Note: the PDK is modified. The flow below ran on IHP SG13G2 with a modified .lib file, in which the cells' delays, pin capacitances and power were randomly rescaled. The results are therefore not those of the original IHP SG13G2. The other PDK files (.lef, .gds, wire RC) are unchanged.

File: config.mk
export PLATFORM = ihp-sg13g2
export DESIGN_NAME = load_store_unit_flat
export DESIGN_NICKNAME = d
export VERILOG_FILES = /design/src/rtl/load_store_unit_if.sv /design/src/rtl/load_store_unit.sv /design/src/flat_wrapper.sv
export SDC_FILE = /design/constraint.sdc
export NUM_CORES = 1
export LEC_CHECK = 0
export ABC_AREA = 1
export BUFFER_PORTS_ARGS = -buffer_cell sg13g2_buf_4
export CORE_UTILIZATION = 48
export DETAILED_ROUTE_END_ITERATION = 10
export LIB_FILES = /design/modified/sg13g2_stdcell_typ_1p20V_25C.lib
export PLACE_DENSITY = 0.79
export SLEW_MARGIN = 20
export SYNTH_ARGS = -nofsm -noshare
export SYNTH_HDL_FRONTEND = slang
export SYNTH_SLANG_ARGS = --single-unit
File: constraint.sdc
create_clock -name clk -period 0.9 [get_ports clk]
set_input_delay 0.045 -clock clk [delete_from_list [all_inputs] [get_ports clk]]
set_output_delay 0.045 -clock clk [all_outputs]
set_load 0.05 [all_outputs]
File: src/rtl/load_store_unit_if.sv
// Bus bundle between the CPU execute stage, the load/store unit and the data
// memory.
//   req_*   : request handshake from the CPU (valid/ready)
//   resp_*  : single-cycle completion pulse back to the CPU
//   mem_*   : data-memory strobes; mem_rdata is valid one cycle after mem_read
// Modports:
//   slave  : the load/store unit. It accepts requests and drives the memory.
//   master : the CPU and memory side, for example a testbench.
interface load_store_unit_if;
    logic        req_valid;
    logic        req_ready;
    logic        req_we;
    logic [1:0]  req_size;
    logic        req_signed;
    logic [31:0] req_addr;
    logic [31:0] req_wdata;
    logic        resp_valid;
    logic [31:0] resp_rdata;
    logic        resp_err;
    logic        mem_read;
    logic        mem_write;
    logic [31:0] mem_addrs;
    logic [31:0] mem_wdata;
    logic [31:0] mem_rdata;

    modport slave (
        input  req_valid, req_we, req_size, req_signed, req_addr, req_wdata,
        output req_ready, resp_valid, resp_rdata, resp_err,
        output mem_read, mem_write, mem_addrs, mem_wdata,
        input  mem_rdata
    );

    modport master (
        output req_valid, req_we, req_size, req_signed, req_addr, req_wdata,
        input  req_ready, resp_valid, resp_rdata, resp_err,
        input  mem_read, mem_write, mem_addrs, mem_wdata,
        output mem_rdata
    );
endinterface

File: src/rtl/load_store_unit.sv
// Load/store unit: the initiator side of the data-memory interface.
// It takes one load or store at a time and drives the data memory, which has a
// 1-cycle registered read latency. Sub-word stores are done as read-modify-write.
// It returns a one-cycle response pulse that carries load data or an error flag.
// Ports:
//   clk   : rising-edge clock, shared with the data memory
//   rst_n : asynchronous active-low reset
//   bus   : load_store_unit_if.slave (request, response and memory signals)
// Parameter:
//   DEPTH_LOG2 : log2 of the memory depth in 32-bit words
module load_store_unit #(
    parameter int DEPTH_LOG2 = 16
) (
    input  logic              clk,
    input  logic              rst_n,
    load_store_unit_if.slave  bus
);
    typedef enum logic [2:0] {IDLE, RD, RD_WAIT, WR, RMW_RD, RMW_WR, ERR} state_t;

    localparam logic [32:0] MEM_WORDS = 33'd1 << DEPTH_LOG2;

    state_t      state;
    logic        we_q, sgn_q;
    logic [1:0]  size_q;
    logic [31:0] addr_q, wdata_q;
    logic        resp_valid_q, resp_err_q;
    logic [31:0] resp_rdata_q;

    logic        req_bad;
    logic [4:0]  bsh, hsh;
    logic [7:0]  lane_b;
    logic [15:0] lane_h;
    logic [31:0] ld_ext, merged, mask;

    // Legality is judged on the live request, so a bad request never reaches memory.
    always_comb begin
        req_bad = 1'b0;
        case (bus.req_size)
            2'b01:   req_bad = bus.req_addr[0];
            2'b10:   req_bad = |bus.req_addr[1:0];
            2'b11:   req_bad = 1'b1;
            default: req_bad = 1'b0;
        endcase
        if ({3'b000, bus.req_addr[31:2]} >= MEM_WORDS) req_bad = 1'b1;
    end

    // Lane extraction for loads and lane merge for sub-word stores. Lanes are
    // little-endian.
    always_comb begin
        bsh    = {addr_q[1:0], 3'b000};
        hsh    = {addr_q[1], 4'b0000};
        lane_b = 8'(bus.mem_rdata >> bsh);
        lane_h = 16'(bus.mem_rdata >> hsh);
        case (size_q)
            2'b00:   ld_ext = {{24{sgn_q & lane_b[7]}}, lane_b};
            2'b01:   ld_ext = {{16{sgn_q & lane_h[15]}}, lane_h};
            default: ld_ext = bus.mem_rdata;
        endcase
        if (size_q == 2'b00) begin
            mask   = 32'h0000_00FF << bsh;
            merged = (bus.mem_rdata & ~mask) | ((32'(wdata_q[7:0]) << bsh) & mask);
        end else begin
            mask   = 32'h0000_FFFF << hsh;
            merged = (bus.mem_rdata & ~mask) | ((32'(wdata_q[15:0]) << hsh) & mask);
        end
    end

    // The strobes decode from the state register only. An asynchronous reset
    // therefore removes them at once, and no partial write can occur.
    assign bus.req_ready  = (state == IDLE);
    assign bus.mem_read   = (state == RD) || (state == RMW_RD);
    assign bus.mem_write  = (state == WR) || (state == RMW_WR);
    assign bus.mem_addrs  = {2'b00, addr_q[31:2]};
    assign bus.resp_valid = resp_valid_q;
    assign bus.resp_err   = resp_err_q;
    assign bus.resp_rdata = resp_rdata_q;

    always_comb begin
        case (state)
            WR:      bus.mem_wdata = wdata_q;
            RMW_WR:  bus.mem_wdata = merged;
            default: bus.mem_wdata = 32'h0;
        endcase
    end

    always_ff @(posedge clk or negedge rst_n) begin
        if (!rst_n) begin
            state        <= IDLE;
            we_q         <= 1'b0;
            sgn_q        <= 1'b0;
            size_q       <= 2'b00;
            addr_q       <= 32'h0;
            wdata_q      <= 32'h0;
            resp_valid_q <= 1'b0;
            resp_err_q   <= 1'b0;
            resp_rdata_q <= 32'h0;
        end else begin
            resp_valid_q <= 1'b0;
            case (state)
                IDLE: if (bus.req_valid) begin
                    we_q    <= bus.req_we;
                    sgn_q   <= bus.req_signed;
                    size_q  <= bus.req_size;
                    addr_q  <= bus.req_addr;
                    wdata_q <= bus.req_wdata;
                    if (req_bad) begin
                        // The error response is issued directly. ERR only
                        // blocks acceptance for that one cycle.
                        state        <= ERR;
                        resp_valid_q <= 1'b1;
                        resp_err_q   <= 1'b1;
                        resp_rdata_q <= 32'h0;
                    end else if (!bus.req_we)        state <= RD;
                    else if (bus.req_size == 2'b10)  state <= WR;
                    else                             state <= RMW_RD;
                end
                RD:      state <= RD_WAIT;
                RMW_RD:  state <= RMW_WR;
                RD_WAIT: begin
                    state        <= IDLE;
                    resp_valid_q <= 1'b1;
                    resp_err_q   <= 1'b0;
                    resp_rdata_q <= ld_ext;
                end
                WR, RMW_WR: begin
                    state        <= IDLE;
                    resp_valid_q <= 1'b1;
                    resp_err_q   <= 1'b0;
                    resp_rdata_q <= 32'h0;
                end
                default: state <= IDLE;
            endcase
        end
    end
endmodule

File: src/flat_wrapper.sv
// flat-port wrapper written by rule: the top's interface ports become plain ports
module load_store_unit_flat 
#(
    parameter int DEPTH_LOG2 = 16
)
  (clk, rst_n, bus_req_valid, bus_req_we, bus_req_size, bus_req_signed, bus_req_addr, bus_req_wdata, bus_req_ready, bus_resp_valid, bus_resp_rdata, bus_resp_err, bus_mem_read, bus_mem_write, bus_mem_addrs, bus_mem_wdata, bus_mem_rdata);
  load_store_unit_if bus_i ();
  input  logic clk;
  input  logic rst_n;
  input wire logic [$bits(bus_i.req_valid)-1:0] bus_req_valid;
  input wire logic [$bits(bus_i.req_we)-1:0] bus_req_we;
  input wire logic [$bits(bus_i.req_size)-1:0] bus_req_size;
  input wire logic [$bits(bus_i.req_signed)-1:0] bus_req_signed;
  input wire logic [$bits(bus_i.req_addr)-1:0] bus_req_addr;
  input wire logic [$bits(bus_i.req_wdata)-1:0] bus_req_wdata;
  output wire logic [$bits(bus_i.req_ready)-1:0] bus_req_ready;
  output wire logic [$bits(bus_i.resp_valid)-1:0] bus_resp_valid;
  output wire logic [$bits(bus_i.resp_rdata)-1:0] bus_resp_rdata;
  output wire logic [$bits(bus_i.resp_err)-1:0] bus_resp_err;
  output wire logic [$bits(bus_i.mem_read)-1:0] bus_mem_read;
  output wire logic [$bits(bus_i.mem_write)-1:0] bus_mem_write;
  output wire logic [$bits(bus_i.mem_addrs)-1:0] bus_mem_addrs;
  output wire logic [$bits(bus_i.mem_wdata)-1:0] bus_mem_wdata;
  input wire logic [$bits(bus_i.mem_rdata)-1:0] bus_mem_rdata;
  assign bus_i.req_valid = bus_req_valid;
  assign bus_i.req_we = bus_req_we;
  assign bus_i.req_size = bus_req_size;
  assign bus_i.req_signed = bus_req_signed;
  assign bus_i.req_addr = bus_req_addr;
  assign bus_i.req_wdata = bus_req_wdata;
  assign bus_req_ready = bus_i.req_ready;
  assign bus_resp_valid = bus_i.resp_valid;
  assign bus_resp_rdata = bus_i.resp_rdata;
  assign bus_resp_err = bus_i.resp_err;
  assign bus_mem_read = bus_i.mem_read;
  assign bus_mem_write = bus_i.mem_write;
  assign bus_mem_addrs = bus_i.mem_addrs;
  assign bus_mem_wdata = bus_i.mem_wdata;
  assign bus_i.mem_rdata = bus_mem_rdata;
  load_store_unit #(.DEPTH_LOG2(DEPTH_LOG2)) u_core (.clk(clk), .rst_n(rst_n), .bus(bus_i));
endmodule
File: ihp-sg13g2_excerpts/config.mk
# From ihp-sg13g2/config.mk (excerpt)
# A value set with ?= is a default, which the design's own settings replace.
export DONT_USE_CELLS += \
sg13g2_lgcp_1 \
sg13g2_sighold \
sg13g2_slgcp_1 \
sg13g2_dfrbp_2
export IO_PLACER_V ?= Metal2
export IO_PLACER_H ?= Metal3
export MIN_ROUTING_LAYER    ?= Metal2
export MAX_ROUTING_LAYER    ?= Metal5
File: ihp-sg13g2_excerpts/tech.lef
# From ihp-sg13g2/lef/sg13g2_tech.lef (excerpt)
LAYER Metal2
  TYPE ROUTING ;
  DIRECTION VERTICAL ;
  PITCH 0.48 ;
  WIDTH 0.20 ;
END Metal2
LAYER Metal3
  TYPE ROUTING ;
  DIRECTION HORIZONTAL ;
  PITCH 0.42 ;
  WIDTH 0.20 ;
END Metal3
LAYER Metal4
  TYPE ROUTING ;
  DIRECTION VERTICAL ;
  PITCH 0.48 ;
  WIDTH 0.20 ;
END Metal4
LAYER Metal5
  TYPE ROUTING ;
  DIRECTION HORIZONTAL ;
  PITCH 0.42 ;
  WIDTH 0.20 ;
END Metal5
# From ihp-sg13g2/lef/sg13g2_stdcell.lef (excerpt)
SITE CoreSite
  CLASS CORE ;
  SIZE 0.48 BY 3.78 ;
END CoreSite
File: ihp-sg13g2_excerpts/setRC.tcl
# From ihp-sg13g2/setRC.tcl (excerpt)
# kohm/um and pF/um, for estimates until the routed wires are extracted.
set_layer_rc -layer Metal2 -resistance 2.53519E-03 -capacitance 1.69121E-04
set_layer_rc -layer Metal3 -resistance 1.54329E-03 -capacitance 1.82832E-04
set_layer_rc -layer Metal4 -resistance 6.31424E-04 -capacitance 1.66454E-04
set_layer_rc -layer Metal5 -resistance 6.84051E-04 -capacitance 8.57431E-05
set_wire_rc -signal -resistance 2.07259E-03 -capacitance 1.73072E-04
set_wire_rc -clock -resistance 2.48603E-03 -capacitance 1.44812E-04
File: ihp-sg13g2_excerpts/modified/cells.lib
/* modified .lib: these are not the original PDK's values */
/* Excerpt of the modified library that the flow read. Cells: for some kinds of gate, the type with
   the most total area after synthesis of the first run. It also covers part of the worst setup path
   after layout of the first run. Delay tables are given for some arcs of that path, cut to the rows
   and columns near its slews and loads. Where several tables fit an arc's edges, the slowest sets
   its delay; tables that set no delay on this path are left out. Further tables are examples, with
   their first few index points only. Other cells, attributes and tables are omitted. */
/* /design/modified/sg13g2_stdcell_typ_1p20V_25C.lib (modified) */
library (sg13g2_stdcell_typ_1p20V_25C) {
  delay_model : table_lookup;
  capacitive_load_unit (1,pf);
  leakage_power_unit : "1pW";
  time_unit : "1ns";
  voltage_unit : "1V";
  nom_voltage : 1.2;
  power_lut_template (POWER_7x7ds1) {
    variable_1 : input_transition_time;
    variable_2 : total_output_net_capacitance;
  }
  lu_table_template (TIMING_DELAY_7x7ds1) {
    variable_1 : input_net_transition;
    variable_2 : total_output_net_capacitance;
  }
  power_lut_template (passive_POWER_7x1ds1) {
    variable_1 : input_transition_time;
  }
  cell (sg13g2_a22oi_1) {
    area : 10.8486;
    cell_leakage_power : 137.476;
    pin (Y) {
      direction : "output";
      function : "!((A1*A2)+(B1*B2))";
      max_capacitance : 0.3;
      timing () {
        related_pin : "B2";
        timing_sense : negative_unate;
        timing_type : combinational;
        when : "(A1 * !A2)";
        cell_fall (TIMING_DELAY_7x7ds1) {
          index_1 ("0.0186, 0.0966");
          index_2 ("0.001, 0.0234, 0.039");
          values ( \
            "0.0335646, 0.124653, 0.186761", \
            "0.0580548, 0.165306, 0.228086" \
          );
        }
      }
    }
    pin (A1) {
      direction : "input";
      capacitance : 0.00285532;
      rise_capacitance : 0.00283412;
      fall_capacitance : 0.00287652;
    }
    pin (A2) {
      direction : "input";
      capacitance : 0.00284803;
      rise_capacitance : 0.0028953;
      fall_capacitance : 0.00280078;
    }
    pin (B1) {
      direction : "input";
      capacitance : 0.00279484;
      rise_capacitance : 0.00292105;
      fall_capacitance : 0.00266864;
    }
    pin (B2) {
      direction : "input";
      capacitance : 0.00277416;
      rise_capacitance : 0.00283249;
      fall_capacitance : 0.00271584;
    }
  }
  cell (sg13g2_buf_1) {
    area : 7.2576;
    cell_leakage_power : 56.2617;
    pin (X) {
      direction : "output";
      function : "A";
      max_capacitance : 0.3;
    }
    pin (A) {
      direction : "input";
      capacitance : 0.00210495;
      rise_capacitance : 0.00213224;
      fall_capacitance : 0.00207767;
    }
  }
  cell (sg13g2_buf_8) {
    area : 23.5872;
    pin (X) {
      direction : "output";
      function : "A";
      max_capacitance : 2.4;
      timing () {
        related_pin : "A";
        timing_sense : positive_unate;
        timing_type : combinational;
        cell_rise (TIMING_DELAY_7x7ds1) {
          index_1 ("0.0186, 0.0966, 0.174");
          index_2 ("0.001, 0.1872");
          values ( \
            "0.0687206, 0.158315", \
            "0.115225, 0.206265", \
            "0.145479, 0.238935" \
          );
        }
      }
    }
    pin (A) {
      direction : "input";
      capacitance : 0.00796618;
      rise_capacitance : 0.00809923;
      fall_capacitance : 0.00783313;
    }
  }
  cell (sg13g2_dfrbpq_1) {
    area : 48.9888;
    cell_leakage_power : 459.464;
    pin (Q) {
      direction : "output";
      function : "IQ";
      max_capacitance : 0.3;
    }
    pin (CLK) {
      direction : "input";
      capacitance : 0.00265889;
      rise_capacitance : 0.00285058;
      fall_capacitance : 0.00243526;
      internal_power () {
        rise_power (passive_POWER_7x1ds1) {
          index_1 ("0.0186, 0.0966, 0.174");
          values ( \
            "0.00706995, 0.00682272, 0.00683962" \
          );
        }
      }
    }
    pin (D) {
      direction : "input";
      capacitance : 0.00136284;
      rise_capacitance : 0.00135315;
      fall_capacitance : 0.00137253;
    }
    pin (RESET_B) {
      direction : "input";
      capacitance : 0.00488319;
      rise_capacitance : 0.00489273;
      fall_capacitance : 0.00487524;
    }
    ff (IQ,IQN) {
      clear : "RESET_B'";
      clocked_on : "CLK";
      next_state : "D";
    }
  }
  cell (sg13g2_dfrbpq_2) {
    area : 50.8032;
    pin (Q) {
      direction : "output";
      function : "IQ";
      max_capacitance : 0.6;
      timing () {
        related_pin : "CLK";
        timing_sense : non_unate;
        timing_type : rising_edge;
        cell_fall (TIMING_DELAY_7x7ds1) {
          index_1 ("0.0186, 0.0966");
          index_2 ("0.001, 0.0468, 0.078");
          values ( \
            "0.173468, 0.238336, 0.274797", \
            "0.212548, 0.277341, 0.313842" \
          );
        }
      }
    }
    pin (CLK) {
      direction : "input";
      capacitance : 0.0026679;
      rise_capacitance : 0.00285991;
      fall_capacitance : 0.00244388;
    }
    pin (D) {
      direction : "input";
      capacitance : 0.00136635;
      rise_capacitance : 0.0013568;
      fall_capacitance : 0.00137591;
    }
    pin (RESET_B) {
      direction : "input";
      capacitance : 0.00492549;
      rise_capacitance : 0.00493544;
      fall_capacitance : 0.00491721;
    }
    ff (IQ,IQN) {
      clear : "RESET_B'";
      clocked_on : "CLK";
      next_state : "D";
    }
  }
  cell (sg13g2_inv_1) {
    area : 5.4432;
    cell_leakage_power : 31.5016;
    pin (Y) {
      direction : "output";
      function : "!(A)";
      max_capacitance : 0.3;
    }
    pin (A) {
      direction : "input";
      capacitance : 0.00226529;
      rise_capacitance : 0.00230617;
      fall_capacitance : 0.00222441;
    }
  }
  cell (sg13g2_inv_4) {
    area : 10.8864;
    pin (Y) {
      direction : "output";
      function : "!(A)";
      max_capacitance : 1.2;
      timing () {
        related_pin : "A";
        timing_sense : negative_unate;
        timing_type : combinational;
        cell_fall (TIMING_DELAY_7x7ds1) {
          index_1 ("0.0186, 0.0966, 0.174");
          index_2 ("0.001, 0.0936");
          values ( \
            "0.0138249, 0.0612972", \
            "0.0271833, 0.100025", \
            "0.0339438, 0.128883" \
          );
        }
      }
    }
    pin (A) {
      direction : "input";
      capacitance : 0.00886467;
      rise_capacitance : 0.00902362;
      fall_capacitance : 0.00870564;
    }
  }
  cell (sg13g2_mux2_1) {
    area : 18.144;
    cell_leakage_power : 216.778;
    pin (X) {
      direction : "output";
      function : "(!S*A0)+(S*A1)";
      max_capacitance : 0.3;
      timing () {
        related_pin : "A0";
        timing_sense : positive_unate;
        timing_type : combinational;
        cell_rise (TIMING_DELAY_7x7ds1) {
          index_1 ("0.0186, 0.0966, 0.174");
          index_2 ("0.001, 0.0234");
          values ( \
            "0.0824283, 0.156109", \
            "0.119481, 0.193509", \
            "0.144695, 0.219655" \
          );
        }
      }
      internal_power () {
        related_pin : "S";
        rise_power (POWER_7x7ds1) {
          index_1 ("0.0186, 0.0966");
          index_2 ("0.001, 0.0234");
          values ( \
            "0.00744295, 0.00775504", \
            "0.00736805, 0.00766432" \
          );
        }
      }
    }
    pin (A0) {
      direction : "input";
      capacitance : 0.00194638;
      rise_capacitance : 0.00197611;
      fall_capacitance : 0.00191666;
    }
    pin (A1) {
      direction : "input";
      capacitance : 0.00201923;
      rise_capacitance : 0.00204883;
      fall_capacitance : 0.00198962;
    }
    pin (S) {
      direction : "input";
      capacitance : 0.00353522;
      rise_capacitance : 0.00356761;
      fall_capacitance : 0.00350282;
    }
  }
  cell (sg13g2_nand2_1) {
    area : 7.2576;
    cell_leakage_power : 38.9979;
    pin (Y) {
      direction : "output";
      function : "!(A*B)";
      max_capacitance : 0.3;
      internal_power () {
        related_pin : "B";
        rise_power (POWER_7x7ds1) {
          index_1 ("0.0186, 0.0966");
          index_2 ("0.001, 0.0234");
          values ( \
            "0.0010358, 0.00111414", \
            "0.000954796, 0.00104186" \
          );
        }
      }
    }
    pin (A) {
      direction : "input";
      capacitance : 0.00268391;
      rise_capacitance : 0.00272271;
      fall_capacitance : 0.00264512;
    }
    pin (B) {
      direction : "input";
      capacitance : 0.00276965;
      rise_capacitance : 0.00287931;
      fall_capacitance : 0.00265999;
    }
  }
  cell (sg13g2_nand2_2) {
    area : 10.8864;
    pin (Y) {
      direction : "output";
      function : "!(A*B)";
      max_capacitance : 0.6;
      timing () {
        related_pin : "A";
        timing_sense : negative_unate;
        timing_type : combinational;
        cell_rise (TIMING_DELAY_7x7ds1) {
          index_1 ("0.0186, 0.0966, 0.174");
          index_2 ("0.001, 0.0468, 0.078");
          values ( \
            "0.0200359, 0.0849592, 0.127465", \
            "0.0381925, 0.126765, 0.170745", \
            "0.0469653, 0.159704, 0.20889" \
          );
        }
      }
    }
    pin (A) {
      direction : "input";
      capacitance : 0.00520021;
      rise_capacitance : 0.00528632;
      fall_capacitance : 0.0051141;
    }
    pin (B) {
      direction : "input";
      capacitance : 0.00531321;
      rise_capacitance : 0.00553565;
      fall_capacitance : 0.00509077;
    }
  }
  cell (sg13g2_nor2_1) {
    area : 7.2576;
    cell_leakage_power : 52.2418;
    pin (Y) {
      direction : "output";
      function : "!(A+B)";
      max_capacitance : 0.3;
    }
    pin (A) {
      direction : "input";
      capacitance : 0.00325353;
      rise_capacitance : 0.00322303;
      fall_capacitance : 0.00328402;
    }
    pin (B) {
      direction : "input";
      capacitance : 0.00312339;
      rise_capacitance : 0.00320226;
      fall_capacitance : 0.00304451;
    }
  }
  cell (sg13g2_nor2_2) {
    area : 10.8864;
    pin (Y) {
      direction : "output";
      function : "!(A+B)";
      max_capacitance : 0.3;
      timing () {
        related_pin : "A";
        timing_sense : negative_unate;
        timing_type : combinational;
        cell_rise (TIMING_DELAY_7x7ds1) {
          index_1 ("0.0186, 0.0966");
          index_2 ("0.001, 0.0234, 0.039");
          values ( \
            "0.0319096, 0.0860244, 0.122764", \
            "0.0508098, 0.110887, 0.148271" \
          );
        }
      }
    }
    pin (A) {
      direction : "input";
      capacitance : 0.00620955;
      rise_capacitance : 0.00616063;
      fall_capacitance : 0.00625847;
    }
    pin (B) {
      direction : "input";
      capacitance : 0.00599662;
      rise_capacitance : 0.0061537;
      fall_capacitance : 0.00583954;
    }
  }
  cell (sg13g2_o21ai_1) {
    area : 9.072;
    cell_leakage_power : 93.7136;
    pin (Y) {
      direction : "output";
      function : "!((A1+A2)*B1)";
      max_capacitance : 0.3;
      timing () {
        related_pin : "A2";
        timing_sense : negative_unate;
        timing_type : combinational;
        cell_rise (TIMING_DELAY_7x7ds1) {
          index_1 ("0.0966, 0.174, 0.3294");
          index_2 ("0.001, 0.0234");
          values ( \
            "0.0940502, 0.269631", \
            "0.11614, 0.306871", \
            "0.148009, 0.376096" \
          );
        }
      }
    }
    pin (A1) {
      direction : "input";
      capacitance : 0.00256238;
      rise_capacitance : 0.00263278;
      fall_capacitance : 0.00249198;
    }
    pin (A2) {
      direction : "input";
      capacitance : 0.00253886;
      rise_capacitance : 0.00268093;
      fall_capacitance : 0.00239678;
    }
    pin (B1) {
      direction : "input";
      capacitance : 0.00243932;
      rise_capacitance : 0.00250771;
      fall_capacitance : 0.00237093;
    }
  }
  cell (sg13g2_tielo) {
    area : 7.2576;
    cell_leakage_power : 29.5025;
    pin (L_LO) {
      direction : "output";
      function : "0";
    }
  }
}
# results with the modified .lib
Use of the excerpt's cells after synthesis of the first run
{ "synth_cells_by_type": {"columns": ["cell", "count", "total_area_um2"], "rows": [
  ["dfrbpq_1", 104, 5094.8],
  ["nand2_1", 192, 1393.5],
  ["mux2_1", 57, 1034.2],
  ["o21ai_1", 55, 499.0],
  ["a22oi_1", 29, 314.6],
  ["buf_1", 42, 304.8],
  ["nor2_1", 40, 290.3],
  ["buf_8", 12, 283.0],
  ["inv_1", 39, 212.3],
  ["nand2_2", 10, 108.9],
  ["nor2_2", 10, 108.9],
  ["inv_4", 1, 10.9],
  ["tielo", 1, 7.3],
  ["other types (10)", 89, 852.8],
  ["total", 681, 10515.2]
]} }

Slew, load and delay along the final worst setup path of the first run
Extracted parasitics: loads include the wires, and delays are computed at the effective capacitance, not at the whole load.
{ "layout_launch": {"kind": "flip-flop to output port", "launch_clock_arrival_ns": 0.3659} }
{ "layout_arcs": {"columns": ["cell", "pins", "edges", "wire_delay_in_ns", "in_slew_ns", "load_pF", "arc_delay_ns"], "rows": [
  ["dfrbpq_2", "CLK -> Q", "rise -> fall", 0.0000, 0.0405, 0.0177, 0.2079],
  ["nor2_2", "B -> Y", "fall -> rise", 0.0003, 0.0415, 0.0249, 0.0917],
  ["inv_4", "A -> Y", "rise -> fall", 0.0008, 0.0955, 0.0233, 0.0443],
  ["nor2_2", "A -> Y", "fall -> rise", 0.0002, 0.0303, 0.0346, 0.1161],
  ["buf_8", "A -> X", "rise -> rise", 0.0002, 0.1276, 0.0442, 0.1481],
  ["a22oi_1", "B2 -> Y", "rise -> fall", 0.0015, 0.0474, 0.0145, 0.1010],
  ["o21ai_1", "A2 -> Y", "fall -> rise", 0.0002, 0.1233, 0.0114, 0.1855],
  ["nand2_2", "A -> Y", "rise -> fall", 0.0002, 0.1627, 0.0292, 0.1425],
  ["nand2_2", "A -> Y", "fall -> rise", 0.0012, 0.1183, 0.0231, 0.0864],
  ["buf_8", "A -> X", "rise -> rise", 0.0007, 0.0765, 0.0562, 0.1295]
]} }
{ "layout_capture": {"arrival_ns": 1.6256, "required_ns": 0.8550, "slack_ns": -0.7706} }

# results with the modified .lib
==> run_results.csv, run 1 <==
group,metric,value,unit
outcome,status,"finished, violations left",
outcome,violations,"fanout limit, setup timing",
setup_path,path_max_fanout,8,
synth,netlist_area,10500,um2
timing,fin_ws,-0.771,ns
timing,relSlewSlack,87.3,%
floorplanning,dieArea,33500,um2
routing,drt_wl_total,44400,um
final_layout,fin_nets,1183,
setup_path,path_cells,"nor2_2 > inv_4 > nor2_2 > buf_8 > a22oi_1 > o21ai_1 > nand2_2 > nand2_2 > buf_8",
power_and_ir_drop,power_density,1360,nW/um2
power_and_ir_drop,leakage,0.268,uW
placement,dpl_cell_area,14200,um2
timing,fin_skew,0.0117,ns
floorplanning,die_w,183,um
clock_network,clk_latency,0.37,ns
grt,antenna_found_initial,0,
timing,fmax,599,MHz
placement,hpwl,23300,um
routing,ant_nets,0,
final_layout,finalInstanceArea,18400,um2
floorplanning,core,21200,um2
grt,grt_use_metal3,19.9,%
clock_network,cts_made_buffers,17,
synth,synth-main-ff-cell,"dfrbpq_1",
timing,maxSlewViolCount,0,
placement,numPortBuffers,201,
final_layout,finalNonFillerCells,1086,
routing,vias,7563,
setup_path,r2r_slack,-0.53,ns
power_and_ir_drop,max-vdd-ir-drop,20400,uV
setup_path,critPathRequiredTime,0.85,ns
clock_network,clock_sinks,104,
routing,drc,0,
placement,place.gp.congestion,0.594,
synth,yosysWarnings,1,
routing,drt_iter0_markers,758,
routing,first_pass_iters,5,
run,max-cap-violations,0,
placement,place_inst,943,
timing,fin_hold_ws,0.0185,ns
synth,synth_top_cell_area_share,48.5,%
setup_path,slowest_stage,"dfrbpq_2",
synth,ys_ff_latch,104,
floorplanning,std_cell_rows,38,
setup_path,ff2ff_path_depth,13,
clock_network,clkSlewWorstSetupHoldPaths,0.04,ns
final_layout,syn_to_final_growth,74.5,%
setup_path,cp.arrival,1.63,ns
routing,vias_per_cell,6.96,
clock_network,cts_max_level,4,
grt,metal2_usage,39.2,%
synth,avgSynthCellArea,15.4,um2
grt,grt_pass1_wl,54500,um
final_layout,utilization,86.7,%
final_layout,drive_above_1_share,40.2,%
floorplanning,start_util,49.7,%
min_path,min_to,"u_core.bus.resp_rdata[26]$_DFFE_PN0P_",
synth,yosysUniqueCellTypes,23,
synth,ys_top_cells_by_area,"dfrbpq_1 (48%), nand2_1 (13%), mux2_1 (9.8%)",
grt,grt_pass1_vias,6805,
timing,finalHoldViolations,0,
setup_path,critPathKind,"flop to output port",
floorplanning,fp.dieH,183,um
grt,grt_max_degree,17,
grt,grt_util_all_layers,14.9,%
grt,grt.busiest_layer,"Metal2",
setup_path,worstReg2RegEnd,"u_core.bus.resp_rdata[2]$_DFFE_PN0P_",
synth,synthCells,681,
timing,fin_crit_sh,186,%
setup_path,slowest_delay,0.21,ns
timing,worstMarginPinSlew,0.319,ns
clock_network,cts_tree,"built",
synth,synth_area_leader_cell,"dfrbpq_1",
timing,drv_fanout,1,
setup_path,crit_buf_inv,3,
final_layout,num_antenna_cells,0,
setup_path,end_kind,"output port",
setup_path,cp_top_family,"simple AND/OR/NAND/NOR gates",
min_path,min_from,"bus_mem_rdata[26]",
floorplanning,taps,0,
routing,post_drt_wl_per_cell,40.9,um
timing,rsz0062_at_grt,"true",
clock_network,clock_path_buffers,2,
timing,post-route-min-period,1.67,ns
timing,setup_viol,139,
grt,grt_overflow_total,0,
min_path,hold_path.class,"primary input to flop",
min_path,whs_path_depth,5,
setup_path,critPathLaunchType,"flop",
synth,yosysSeqAreaShare,48.5,%
grt,grtUsagemetal4,2.88,%
clock_network,root_buffer,"buf_8",
setup_path,r2r-start,"u_core.state[1]$_DFFE_PN0P_",
power_and_ir_drop,power.total,24900,uW
floorplanning,pin_count,204,
## what timing repair did
action | 4_1_cts | 5_1_grt
endpoints found under the hold margin | 78 | 8
resized for setup | 130 | 100
hold buffers | 77 | 13
endpoints found under the setup margin | 132 | 152
pin swaps | 37 | 58
setup buffers | 21 | 22
## placed cells by master, fill, tap and decap left out
cell           instances
nor2_2                29
inv_8                  2
dfrbpq_1              97
a22oi_1               29
buf_16                37
o21ai_1               55
buf_8                 82
nand2_2               67
nor2b_1                2
mux2_1                57
a21oi_1               12
dfrbpq_2               7
inv_1                 27
inv_4                  6
nor3_2                 3
a21oi_2                6
nand2_1              135
nand2b_1               1
nand3_1               39
buf_1                 78
nor3_1                 2
inv_2                  9
buf_4                158
dlygate4sd3_1         90
tielo                  2
a21o_1                 2
nor2_1                21
buf_2                 31
## area by class of cell
class / count / area [um2]
inverters: 44 / 314
multi-input cells: 460 / 4700
clock buffers: 25 / 822
flip-flops and latches: 104 / 5110
repair buffers: 451 / 7400
fillers: 470 / 2810
tie cells: 2 / 14.5
## tightest hold or removal path, stage by stage
cell and delay, ns:
buf_4 0.08, nand2_1 0.04, nand3_1 0.08, nand2_1 0.04
nand2_1 0.05
## stage by stage
| stage | setup TNS (ns) | setup slack, ns |
|---|---|---|
| final | -65.22 | -0.771 |
| after global routing | -72.16 | -0.821 |
| after CTS | -44.54 | -0.509 |
| after detailed placement | -16.01 | -0.258 |
| after global placement | -11.53 | -0.130 |
| after floorplan | -18.31 | -0.200 |
## report_power, final
part           internal, uW  switching [uW]  total [uW]
Combinational          6130            7530       13700
Clock                  2730            1490        4220
Sequential             5810            1210        7020
## sequential cells by signal, indices dropped and copies added (netlist names)
| name | flops |
|---|---|
| u_core.addr_q | 32 |
| u_core.bus.resp_err | 1 |
| u_core.bus.resp_rdata | 32 |
| u_core.bus.resp_valid | 1 |
| u_core.sgn_q | 1 |
| u_core.size_q | 2 |
| u_core.state | 3 |
| u_core.wdata_q | 32 |
## how the worst max path moves through the flow
stage	startpoint	endpoint	cells after the start	slack, ns
final	u_core.size_q[0]$_DFFE_PN0P_	bus_mem_wdata[31]	9	-0.77
after CTS	u_core.size_q[0]$_DFFE_PN0P_	bus_mem_wdata[24]	9	-0.51
after detailed placement	u_core.state[1]$_DFFE_PN0P_	u_core.bus.resp_rdata[25]$_DFFE_PN0P_	10	-0.26
after global placement	u_core.addr_q[1]$_DFFE_PN0P_	bus_mem_wdata[28]	8	-0.13
after floorplan	u_core.state[0]$_DFFE_PN0P_	u_core.wdata_q[4]$_DFFE_PN0P_	7	-0.20
after global routing	u_core.size_q[0]$_DFFE_PN0P_	bus_mem_wdata[23]	9	-0.82
## Yosys cell counts, drive strengths merged, types with 5 or more instances
master / count
a21oi: 18
a22oi: 29
buf: 72
dfrbpq: 104
inv: 44
mux2: 57
nand2: 202
nand3: 39
nor2: 50
nor3: 5
o21ai: 55
## layer usage
metal	vias up	routed length [um]	share of wire (%)
Metal3	854	16700	38
Metal2	3587	20100	45
Metal1	3094	-	-
Metal5	-	186	0.42
Metal4	28	7480	17
## logic make-up (layout without fill, tap and decap cells)
family	count (synthesis)	in the layout	synth area share, %
and+or+nand+nor	299	299	22.2
buffers and inverters	116	520	9.90
AOI/OAI and AO/OA	104	104	9.53
DFF	104	104	48.5
muxes	57	57	9.84
other	1	2	0.0690
(Power assumes the default switching activity.)
==> inputs of run 2 (changes only) <==
--- a/config.mk
+++ b/config.mk
@@ -7,6 +7,7 @@
 export LEC_CHECK = 0
 export ABC_AREA = 1
 export BUFFER_PORTS_ARGS = -buffer_cell sg13g2_buf_4
+export CORE_MARGIN = 24
 export CORE_UTILIZATION = 48
 export DETAILED_ROUTE_END_ITERATION = 10
 export LIB_FILES = /design/modified/sg13g2_stdcell_typ_1p20V_25C.lib
# results with the modified .lib
==> run_results.csv, run 2 (synthesis results as in run 1) <==
group,metric,value,unit
outcome,status,"finished, violations left",
outcome,violations,"fanout limit, setup timing",
setup_path,end_kind,"output port",
timing,finalHoldViolations,0,
final_layout,drive_above_1_share,36.1,%
timing,fin_crit_sh,185,%
placement,numPortBuffers,201,
grt,grt_pass1_vias,7096,
floorplanning,fp.dieH,196,um
floorplanning,std_cell_rows,38,
final_layout,mostFrequentLayoutCells,"buf_4 (178), nand2_1 (166), dfrbpq_1 (97), buf_1 (89), dlygate4sd3_1 (83)",
setup_path,critPathRequiredTime,0.85,ns
timing,rsz0062_at_grt,"true",
floorplanning,taps,0,
clock_network,cts_max_level,4,
timing,fin_skew,0.0105,ns
setup_path,critPathLaunchType,"flop",
routing,drc,0,
final_layout,fin_nets,1181,
floorplanning,start_util,49.5,%
final_layout,finalInstanceArea,17800,um2
setup_path,critPathKind,"flop to output port",
grt,grt_max_degree,17,
floorplanning,pin_count,204,
clock_network,clock_sinks,104,
grt,grt_util_all_layers,14.0,%
routing,ant_nets,0,
routing,first_pass_iters,5,
timing,fin_hold_ws,0.0174,ns
setup_path,r2r-start,"u_core.state[2]$_DFFE_PN0P_",
setup_path,cp.arrival,1.62,ns
timing,fin_ws,-0.761,ns
clock_network,clk_latency,0.38,ns
timing,worstMarginPinSlew,0.331,ns
floorplanning,core,21200,um2
run,max-cap-violations,0,
grt,grt_pass1_wl,59400,um
placement,dpl_cell_area,14300,um2
placement,place.gp.congestion,0.567,
timing,setup_viol,139,
clock_network,cts_tree,"built",
setup_path,crit_path_start,"u_core.size_q[0]$_DFFE_PN0P_",
placement,hpwl,24800,um
clock_network,clock_path_buffers,2,
final_layout,fill_cells,538,
timing,setup_tns,-63.51,ns
timing,maxSlewViolCount,0,
floorplanning,die_w,196,um
routing,post_drt_wl_per_cell,42.4,um
grt,antenna_found_initial,0,
clock_network,clkSlewWorstSetupHoldPaths,0.04,ns
timing,fmax,602,MHz
timing,post-route-min-period,1.66,ns
floorplanning,dieArea,38400,um2
timing,relSlewSlack,86.8,%
power_and_ir_drop,max-vdd-ir-drop,27500,uV
min_path,min_from,"bus_mem_rdata[5]",
power_and_ir_drop,leakage,0.276,uW
clock_network,cts_made_buffers,17,
final_layout,num_antenna_cells,0,
grt,grt_overflow_total,0,
final_layout,final_common_cell,"buf_4",
power_and_ir_drop,power_density,1360,nW/um2
clock_network,root_buffer,"buf_8",
final_layout,syn_to_final_growth,69.1,%
setup_path,path_max_fanout,8,
timing,drv_fanout,1,
routing,drt_iter0_markers,1080,
routing,vias,7737,
routing,vias_per_cell,7.09,
final_layout,utilization,83.8,%
routing,drt_wl_total,46300,um
min_path,hold_path.class,"primary input to flop",
[run 2: what timing repair did]
action / in CTS / in global routing
hold endpoints to repair: 83 / 1
hold buffers: 82 / 1
gates cloned: 0 / 0
gates resized for setup: 89 / 33
setup buffers: 26 / 8
pin swaps: 18 / 19
setup endpoints to repair: 132 / 140
[run 2: layer usage]
metal   track usage, %  wire length, um
Metal3            18.5            17100
Metal2            36.9            20800
Metal4            3.06             7980
Metal5          0.0452              350
[run 2: cell type report]
class                      count  area, um2  share of cell area, %
clock buffer                  32        873                   4.91
timing repair buffer         449       6960                   39.1
inverter                      44        296                   1.66
sequential                   104       5110                   28.7
tie                            2       14.5                 0.0816
multi-input combinational    460       4530                   25.5
[run 2: final timing paths]
check	endpoint	slack, ns	cells after the start
worst max-delay path	bus_mem_wdata[8]	-0.76	9
worst min-delay path	u_core.bus.resp_rdata[5]$_DFFE_PN0P_	0.02	5
worst max register to register	u_core.bus.resp_rdata[22]$_DFFE_PN0P_	-0.58	11
worst min register to register	u_core.bus.resp_rdata[10]$_DFFE_PN0P_	0.30	2
max in group asynchronous	u_core.addr_q[21]$_DFFE_PN0P_	0.04	3
min in group asynchronous	u_core.addr_q[18]$_DFFE_PN0P_	0.44	2
[run 2: metrics by stage]
| stage | instances | total power, uW | setup WS (ns) |
|---|---|---|---|
| after floorplan | 682 | 12800 | -0.200 |
| after global placement | 945 | 16100 | -0.177 |
| after detailed placement | 945 | 16500 | -0.226 |
| after CTS | 1083 | 22200 | -0.533 |
| after global routing | 1091 | 24900 | -0.832 |
| final | 1091 | 24200 | -0.761 |
[run 2: critical path: stages (launching register included)]
cell	delay (ns)
dfrbpq_2	0.20
nor2_2	0.08
inv_4	0.04
nor2_2	0.12
buf_8	0.16
a22oi_1	0.12
o21ai_1	0.22
nand2_1	0.11
nand2_2	0.06
buf_8	0.12
[run 2: report_power, final]
part	switching [uW]	internal, uW
sequential	1170	5810
clock	1550	2820
combinational	7410	5420
